==> src/rtl/iterative_divider.sv <==
// rtl/iterative_divider.sv - multi-cycle restoring radix-2 RV32M divide unit using an external adder
module iterative_divider #(
    parameter int WIDTH = 32
) (
    input  logic             clk,
    input  logic             rst,
    input  logic             flush,
    input  logic             in_valid,
    output logic             in_ready,
    input  logic [1:0]       in_op,
    input  logic [WIDTH-1:0] in_a,
    input  logic [WIDTH-1:0] in_b,
    output logic             out_valid,
    input  logic             out_ready,
    output logic [WIDTH-1:0] out_result,
    output logic [WIDTH-1:0] adder_a,
    output logic [WIDTH-1:0] adder_b,
    output logic             adder_cin,
    input  logic [WIDTH-1:0] adder_sum,
    input  logic             adder_cout
);

    localparam int CW = $clog2(WIDTH);

    localparam logic [1:0] IDLE = 2'd0;
    localparam logic [1:0] CALC = 2'd1;
    localparam logic [1:0] FIX  = 2'd2;
    localparam logic [1:0] DONE = 2'd3;

    logic [1:0]       state;
    logic [WIDTH-1:0] q_reg;
    logic [WIDTH-1:0] d_reg;
    logic [WIDTH-1:0] r_reg;
    logic [CW-1:0]    count;
    logic             is_rem;
    logic             neg_q;
    logic             neg_r;

    logic             accept;
    logic             signed_op;
    logic             a_neg;
    logic             b_neg;
    logic [WIDTH-1:0] abs_a;
    logic [WIDTH-1:0] abs_b;
    logic             div_zero;
    logic             overflow;
    logic [WIDTH-1:0] shifted;
    logic             qbit;
    logic [WIDTH-1:0] q_fix;
    logic [WIDTH-1:0] r_fix;

    assign in_ready  = (state == IDLE);
    assign out_valid = (state == DONE);
    assign accept    = in_valid && in_ready;

    // Opcode bit 0 set means unsigned; bit 1 set selects the remainder.
    assign signed_op = ~in_op[0];
    assign a_neg     = signed_op & in_a[WIDTH-1];
    assign b_neg     = signed_op & in_b[WIDTH-1];
    assign abs_a     = a_neg ? -in_a : in_a;
    assign abs_b     = b_neg ? -in_b : in_b;
    assign div_zero  = (in_b == '0);
    assign overflow  = signed_op && (in_a == {1'b1, {(WIDTH-1){1'b0}}}) && (in_b == '1);

    // The remainder is effectively WIDTH+1 bits wide: r_reg[msb] is the bit
    // shifted out, and when set the trial subtraction always succeeds.
    assign shifted = {r_reg[WIDTH-2:0], q_reg[WIDTH-1]};
    assign qbit    = r_reg[WIDTH-1] | adder_cout;

    assign adder_a   = (state == CALC) ? shifted : '0;
    assign adder_b   = (state == CALC) ? ~d_reg : '0;
    assign adder_cin = (state == CALC);

    assign q_fix = neg_q ? -q_reg : q_reg;
    assign r_fix = neg_r ? -r_reg : r_reg;

    always_ff @(posedge clk or posedge rst) begin
        if (rst) begin
            state      <= IDLE;
            q_reg      <= '0;
            d_reg      <= '0;
            r_reg      <= '0;
            count      <= '0;
            is_rem     <= 1'b0;
            neg_q      <= 1'b0;
            neg_r      <= 1'b0;
            out_result <= '0;
        end else if (flush) begin
            state <= IDLE;
        end else begin
            case (state)
                IDLE: begin
                    if (accept) begin
                        is_rem <= in_op[1];
                        neg_q  <= a_neg ^ b_neg;
                        neg_r  <= a_neg;
                        q_reg  <= abs_a;
                        d_reg  <= abs_b;
                        r_reg  <= '0;
                        count  <= CW'(WIDTH - 1);
                        if (div_zero) begin
                            out_result <= in_op[1] ? in_a : '1;
                            state      <= DONE;
                        end else if (overflow) begin
                            out_result <= in_op[1] ? '0 : {1'b1, {(WIDTH-1){1'b0}}};
                            state      <= DONE;
                        end else begin
                            state <= CALC;
                        end
                    end
                end
                CALC: begin
                    r_reg <= qbit ? adder_sum : shifted;
                    q_reg <= {q_reg[WIDTH-2:0], qbit};
                    count <= count - 1'b1;
                    if (count == '0) begin
                        state <= FIX;
                    end
                end
                FIX: begin
                    out_result <= is_rem ? r_fix : q_fix;
                    state      <= DONE;
                end
                DONE: begin
                    if (out_ready) begin
                        state <= IDLE;
                    end
                end
                default: state <= IDLE;
            endcase
        end
    end

endmodule

==> config.mk <==
export PLATFORM = asap7
export DESIGN_NAME = iterative_divider
export DESIGN_NICKNAME = d
export VERILOG_FILES = /design/src/rtl/iterative_divider.sv
export SDC_FILE = /design/constraint.sdc
export NUM_CORES = 1
export LEC_CHECK = 0
export ABC_AREA = 1
export BUFFER_PORTS_ARGS = -buffer_cell BUFx2_ASAP7_75t_R
export CORE_MARGIN = 1
export CORE_UTILIZATION = 50
export CORNER = WC
export DETAILED_ROUTE_END_ITERATION = 8
export PLACE_DENSITY = 0.72
export REMOVE_ABC_BUFFERS = 1
export SLEW_MARGIN = 5
export SYNTH_ARGS = -nofsm -noshare
export SYNTH_HDL_FRONTEND = slang
export SYNTH_SLANG_ARGS = --single-unit
==> constraint.sdc <==
# times in ps, capacitances in fF
create_clock -name clk -period 920 [get_ports clk]
set_input_delay 138 -clock clk [delete_from_list [all_inputs] [get_ports clk]]
set_output_delay 138 -clock clk [all_outputs]
set_load 10 [all_outputs]
* Word-level counts from Yosys, hierarchy flattened
Index checks and enable logic that the tools add are counted.
Widths: inputs -> output; s select.
** Word-level totals
- Output and inout bits :: 99
- Flip-flop bits (word level) :: 138
** Operators by class
- Muxes and demuxes :: 27
- $add $sub $neg :: 5
- Reductions and logical operators :: 12
- Bitwise logic cells :: 7
- Eq/ne operators :: 10
** Operators with widths (count)
- $mux 32 :: 15
- $pmux 32 s2 :: 3
- $neg 32->32 :: 4
- $eq 32x32->1 const B :: 2
- $logic_not 32->1 :: 1
- $not 32->32 :: 1
- $mux 2 :: 6
- $pmux 5 s2 :: 1
- $ne 3x2->1 const B :: 3
- $reduce_and 3->1 :: 3
- $pmux 2 s4 :: 1
- $logic_not 5->1 :: 1
- $mux 5 :: 1
- $sub 5x1->5 const B :: 1
- $eq 2x2->1 const B :: 2
- $reduce_and 4->1 :: 1
- $reduce_bool 2->1 :: 2
- $logic_and 1x1->1 :: 3
- $ne 3x1->1 const B :: 1
- $and 1x1->1 :: 2
- $eq 2x1->1 const B :: 1
- $logic_not 2->1 :: 1
- $ne 2x1->1 const B :: 1
- $not 1->1 :: 2
- 2 further kinds :: 2

* Longest topological paths before layout
Gate-level depths: netlist (run 1).
- Depth after elaboration :: 8
- Depth in mapped cells :: 11
- Depth with buffers taken out :: 11

* Least setup slack after synthesis (run 1)
Ideal clock, no wire load.
- Path kind :: reg-to-output
- Start point :: register state[1]
- End point :: output adder_a[18]
- Data arrival time :: 453.4 ps
- Stages on the path, launching flop included :: 9
- Path slack :: 328.6 ps
- Buffers on the path :: 4
- Data required time :: 782.0 ps
- Cells stage by stage :: DFFASRHQNx1 -> BUFx3 -> INVx1 -> NOR2x1 -> INVx1 -> BUFx2 -> BUFx2 -> BUFx2 -> NOR2x1
** Between the ends
- Longest elaborated chain between the ends :: 2
** RTL lines
- from (decl) :: line 30 : logic [1:0] state;
- from (signal assigned) :: line 79 : state <= IDLE;
- from (signal assigned) :: line 89 : state <= IDLE;
- from (signal assigned) :: line 103 : state <= DONE;
- $eq 2x1->1 :: line 70 : assign adder_a = (state == CALC) ? shifted : '0;
- $mux 32 :: line 70
- to (decl) :: line 16 : output logic [WIDTH-1:0] adder_a,
Every way passes these cells.

* Worst setup path in the final report (run 1)
- Start point :: register state[0]
- End point :: output adder_b[30]
** Between the ends
- Longest elaborated chain between the ends :: 2
** RTL lines
- $eq 2x1->1 :: line 71 : assign adder_b = (state == CALC) ? ~d_reg : '0;
- $mux 32 :: line 71
- to (decl) :: line 17 : output logic [WIDTH-1:0] adder_b,
Every way passes these cells.

==> impl_metrics.toml, run 1 <==
[sta]
hold_violations = 0
worst_slack_ps = 140
period_share = 0.848
drv_slew = 0
tightest_slew_ps = 281
maxSlewHeadroom = 0.122
skew_ps = 7.85
finalSetupViolations = 0
fmax_ghz = 1.28
fin_setup_tns_ps = 0
rsz0062_at_grt = "false"
min_period_ps = 780

[finish]
drive_gt1_frac = 0.239
diodes = 0
fin_cells = 2025
final_util = 0.567
finalNetCount = 1972
syn2layout_area_growth_pct = 12.3

[clock_tree]
clock-root-buffer = "BUFx4"
cts_resized = 0
ctsHoldBuffers = 0
clk_path_buf_depth = 2
cts_tree = "built"
postCtsSetupBuffers = 0
insertion_delay_ps = 129
cts.sinks = 138
cts_buffers = 17
path_clk_slew_ps = 23
htree_levels = 4

[grt]
grt_max_degree = 71
grt.overflow.total = 0
grt_pass1_wl_microns = 7290
grt_pass1_vias = 13800
grtUsageTotal = 0.125

[yosys]
yosys-top-cells-count = "272 x NOR2x1, 170 x NAND2x1, 154 x AO21x1"
ys.flop_type = "DFFASRHQNx1"
ys_seq_elements = 138
synthArstFlopShare = 1.00
synth_area_sq_um = 191
netlist_instances = 1601
avgSynthCellArea_sq_um = 0.119
yosys.cell_types.count = 36
yosysWarnings = 1
synthTopCellsByArea = "DFFASRHQNx1 27%, NOR2x1 12%, OAI21x1 8.1%, NAND2x1 7.8%, AO21x1 7.0%"
yosysSeqAreaShare = 0.274
yosysTopAreaCell = "DFFASRHQNx1"
synth_most_common_cell = "NOR2x1"
yosys.area.top_type_share = 0.274

[critical_path]
worstReg2RegStart = "state[1]"
path_class = "reg2out"
crit_path_start_kind = "flip-flop"
crit_path_cell_trace = "INVx2 -> BUFx2 -> AND3x1 -> BUFx2"
crit_top_cell = "BUFx2"
crit_start = "state[0]"
critical_path_arrival_ps = 642
reg2reg_depth = 8
required_ps = 782
path_max_fanout = 45
crit_path_max_incr_delay_ps = 143
slowest_stage = "BUFx2"
crit_path_end_kind = "primary output"

[hold_path]
worstHoldPathType = "in2reg"
hold-path-cell-count = 3
hp-start = "adder_sum[4]"

[die]
fp.dieH_microns = 21.6
coreArea_sq_um = 379
initial_core_util = 0.505
die_w_microns = 21.6
dieArea_sq_um = 465
num_rows = 72
num_io_pins = 203

[detailed_routing]
dr_wl_m4_microns = 582
drt_pass1_iterations = 4
viasPerCell = 7.40
antenna_left = 0
vias = 15000
remaining_drc_errors = 0
wl_m2_microns = 1640
wl_per_cell_microns = 2.35
drt_iter0_markers = 266
drt_wl_total_microns = 4760
m3WireLength_microns = 2410

[pwr]
vdd_ir_drop_max_v = 0.00253
p_int_mw = 0.629
pwr-share-seq = 0.235
power_frac_comb = 0.662
switchingPower_mw = 0.749
clkPwrFrac = 0.104
cellLeakagePower_nw = 2130
total_power_mw = 1.38
power_density_nw_per_um2 = 6430
p_sw_frac = 0.543

[run]
maxCapViolCount = 0

[place]
dp_worst_setup_slack_ps = 214
dpl.hpwl_microns = 3660
placed_cells = 1993
place_congestion = 0.592
io_buffers = 202

[run_status]
status = "completed"
## routing by layer
| layer | global-route usage | part of all wire | vias to the layer above |
|---|---|---|---|
| M1 | - | - | 5616 |
| M2 | 0.278 | 0.35 | 8295 |
| M3 | 0.263 | 0.51 | 947 |
| M4 | 0.0401 | 0.12 | 129 |
| M5 | 0.0274 | 0.026 | 0 |
| M6 | 0 | 0 | 0 |
| M7 | 0 | 0 | - |
## per-stage QoR
stage	cell area, sq um	hold slack [ps]
2_1_floorplan	188	78.9
3_5_place_dp	210	82.2
5_1_grt	215	29.0
3_3_place_gp	210	81.8
6_report	215	40.6
4_1_cts	215	34.6
## area by class of cell
| type | count | area (sq um) |
|---|---|---|
| clock buffers | 24 | 4.61 |
| tie cells | 138 | 6.04 |
| flip-flops and latches | 138 | 52.3 |
| clock inverters | 8 | 0.656 |
| inverters | 150 | 6.74 |
| repair buffers | 229 | 17.0 |
| well taps | 144 | 4.20 |
| multi-input cells | 1194 | 123 |
| fillers | 2124 | 164 |
## layout by cell type (no fill, tap or decap), types with 3 or more instances in the layout
| master | instances |
|---|---|
| NOR2x1 | 272 |
| BUFx2 | 220 |
| NAND2x1 | 170 |
| AO21x1 | 154 |
| INVx1 | 142 |
| DFFASRHQNx1 | 138 |
| TIEHIx1 | 138 |
| OAI21x1 | 132 |
| AOI21x1 | 103 |
| AND3x1 | 72 |
| AND2x2 | 63 |
| OAI22x1 | 40 |
| XOR2x2 | 38 |
| OA21x2 | 37 |
| NOR3x1 | 22 |
| BUFx10 | 20 |
| NAND3x1 | 19 |
| XNOR2x2 | 13 |
| OR2x2 | 13 |
| OR3x1 | 11 |
| AOI22x1 | 9 |
| INVx3 | 7 |
| NOR2x2 | 6 |
| INVx2 | 5 |
| BUFx3 | 5 |
| AND4x1 | 4 |
| NAND3x2 | 4 |
| BUFx5 | 4 |
| NAND2x2 | 3 |
## worst paths after layout
kind / end / slack, ps
max in group asynchronous: out_result[19] / 643
setup reg to reg: out_result[8] / 250
hold / removal: r_reg[4] / 41
hold reg to reg: d_reg[31] / 83
min in group asynchronous: d_reg[6] / 46
setup / recovery: adder_b[30] / 140
## kinds of logic after synthesis
group,after synthesis,share of synthesized area
other cells,1,0.000229
xor+xnor,51,0.0428
simple gates,661,0.326
buf+inv,268,0.0820
flops,138,0.274
compound gates,482,0.276
## worst max-delay path, delay by kind of cell (launching register included)
kind / cells / cell delay, ps
buffers and inverters: 3 / 267
AND/OR/NAND/NOR: 1 / 83
flip-flops: 1 / 137
## power by group through the flow
| stage | logic (mW) | clock network (mW) | registers [mW] |
|---|---|---|---|
| after global placement | 0.901 | 0 | 0.325 |
| after detailed placement | 0.909 | 0 | 0.326 |
| after global routing | 0.950 | 0.150 | 0.330 |
| final | 0.913 | 0.143 | 0.324 |
| after floorplan | 0.783 | 0 | 0.322 |
| after CTS | 0.911 | 0.144 | 0.323 |
Power figures use the tool's default switching activity.
==> inputs of run 2 (changes only) <==
- ABC_AREA: 1 -> 0
- PLACE_DENSITY: 0.72 -> 0.73
- clock period: 920 -> 725 ps (I/O delays scaled with it)
==> impl_metrics.toml, run 2 <==
[run_status]
status = "completed"

[hold_path]
hold-path-cell-count = 2
holdPathEnd = "state[1]"
hp-start = "flush"
worstHoldPathType = "in2reg"

[clock_tree]
clk_path_buf_depth = 2
postCtsSetupBuffers = 0
htree_levels = 4
cts_tree = "built"
cts_resized = 0
path_clk_slew_ps = 22
ctsHoldBuffers = 0
cts.sinks = 138
insertion_delay_ps = 128
cts_buffers = 17
clock-root-buffer = "BUFx4"

[die]
die_w_microns = 20.1
num_io_pins = 203
initial_core_util = 0.510
fp.dieH_microns = 20.1
dieArea_sq_um = 404
num_rows = 66
coreArea_sq_um = 321

[sta]
min_period_ps = 678
skew_ps = 8.92
finalSetupViolations = 0
maxSlewHeadroom = 0.237
tightest_slew_ps = 244
fmax_ghz = 1.47
hold_violations = 0
drv_slew = 0
period_share = 0.935
rsz0062_at_grt = "false"
fin_setup_tns_ps = 0

[grt]
grt_pass1_wl_microns = 6250
grt_pass1_vias = 11700
grtUsageTotal = 0.121
grt.overflow.total = 0
grt_max_degree = 68

[yosys]
yosysWarnings = 1
ys.flop_type = "DFFASRHQNx1"
synth_comb_area_leader = "simple AND/OR/NAND/NOR gates"
avgSynthCellArea_sq_um = 0.131
synth_most_common_cell = "DFFASRHQNx1"
yosysTopAreaCell = "DFFASRHQNx1"
synthSimpleGateAreaFrac = 0.255
netlist_instances = 1249
yosys.area.top_type_share = 0.319
yosys.cell_types.count = 34
yosys-top-cells-count = "138 x DFFASRHQNx1, 113 x BUFx2, 111 x NAND2x1"
synthTopCellsByArea = "DFFASRHQNx1 32%, XNOR2x2 7.0%, OA21x2 6.7%, NAND2x1 5.9%, BUFx2 5.0%"
ys_seq_elements = 138
yosysSeqAreaShare = 0.319
synth-compound-area-share = 0.247
synth-adder-area-share = 0
synth_area_sq_um = 164
synthArstFlopShare = 1.00
synth_xor_area_frac = 0.110

[finish]
drive_gt1_frac = 0.424
fill_cells = 1818
diodes = 0
layout_common_cells = "220 x BUFx2, 138 x DFFASRHQNx1, 138 x TIEHIx1"
finalNetCount = 1628
layout_commonest_cell = "BUFx2"
syn2layout_area_growth_pct = 14.8
fin_cells = 1668

[place]
io_buffers = 202
dpl.hpwl_microns = 3040
place_congestion = 0.596
placed_cells = 1637

[detailed_routing]
drt_wl_total_microns = 4140
drt_iter0_markers = 309
wl_per_cell_microns = 2.48
vias = 13500
antenna_left = 0
viasPerCell = 8.10
remaining_drc_errors = 0
drt_pass1_iterations = 6

[pwr]
vdd_ir_drop_max_v = 0.00165
power_density_nw_per_um2 = 5500
cellLeakagePower_nw = 1930

[critical_path]
crit_path_start_kind = "flip-flop"
reg2reg_slack_ps = 105
crit_path_end_kind = "primary output"
path_class = "reg2out"
worstReg2RegStart = "state[1]"
required_ps = 616
slowest_stage = "DFFASRHQNx1"
critical_path_buf_inv_count = 2
reg2reg_depth = 7
path_max_fanout = 26
crit_path_cell_trace = "NAND2x1 -> BUFx3 -> NOR2x1 -> BUFx2"
r2r-end = "out_result[11]"
critical_path_arrival_ps = 569
crit_path_max_incr_delay_ps = 142
path_delay_family = "buffers and inverters"

[run]
maxCapViolCount = 0
[run 2: changes by cell type in the layout (fill, tap and decap cells not counted), moves of 68 or more]
cell	delta
OA21x2	+71
OAI21x1	-117
AO21x1	-68
NOR2x1	-228
INVx1	-86
AOI21x1	-77
[run 2: logic make-up after synthesis]
group	after synthesis
simple gates	458
buf+inv	177
flops	138
other cells	1
xor+xnor	112
compound gates	363
[run 2: through the flow]
step | hold slack, ps | worst slack [ps] | total power, mW | utilization | instance area [sq um]
3_3_place_gp | 82.7 | 60.8 | 0.860 | 0.570 | 183
5_1_grt | 1.71 | 20.5 | 1.06 | 0.585 | 188
3_5_place_dp | 83.4 | 51.7 | 0.863 | 0.570 | 183
6_report | 8.06 | 46.9 | 1.04 | 0.585 | 188
2_1_floorplan | 79.2 | -541 | 0.765 | - | 161
4_1_cts | 5.08 | 49.6 | 1.03 | 0.585 | 188
[run 2: where the power goes]
group | internal, mW | switching, mW | leakage [nW]
Sequential | 0.242 | 0.0646 | 335
Combinational | 0.250 | 0.305 | 1500
Clock | 0.0980 | 0.0744 | 97.6
Total | 0.590 | 0.444 | 1930
[run 2: final cells by class]
class | instances | area (sq um) | share of cell area
Clock inverter | 9 | 0.758 | 0.00403
Tie cell | 138 | 6.04 | 0.0321
Tap cell | 132 | 3.85 | 0.0205
Clock buffer | 22 | 4.20 | 0.0223
Timing Repair Buffer | 237 | 18.1 | 0.0963
Multi-Input combinational cell | 933 | 100 | 0.533
Inverter | 59 | 2.65 | 0.0141
Sequential cell | 138 | 52.3 | 0.278
[run 2: per-layer routing]
layer,track usage,wire [microns],vias up,share of wire
M1,-,-,4826,-
M2,0.287,1490,7472,0.36
M3,0.245,2050,1042,0.49
M4,0.0278,455,161,0.11
M5,0.0317,148,2,0.036
M6,0,0,0,0
M7,0,0,-,0
[run 2: worst max-delay path by stage]
stage	startpoint	to	slack (ps)	depth (start not counted)
floorplan	state[0]	neg_q	-541	5
global placement	in_a[13]	out_result[10]	61	9
detailed placement	in_a[13]	out_result[11]	52	9
CTS	state[1]	adder_a[25]	50	4
global route	state[1]	adder_a[25]	21	4
finish	state[1]	adder_a[25]	47	4
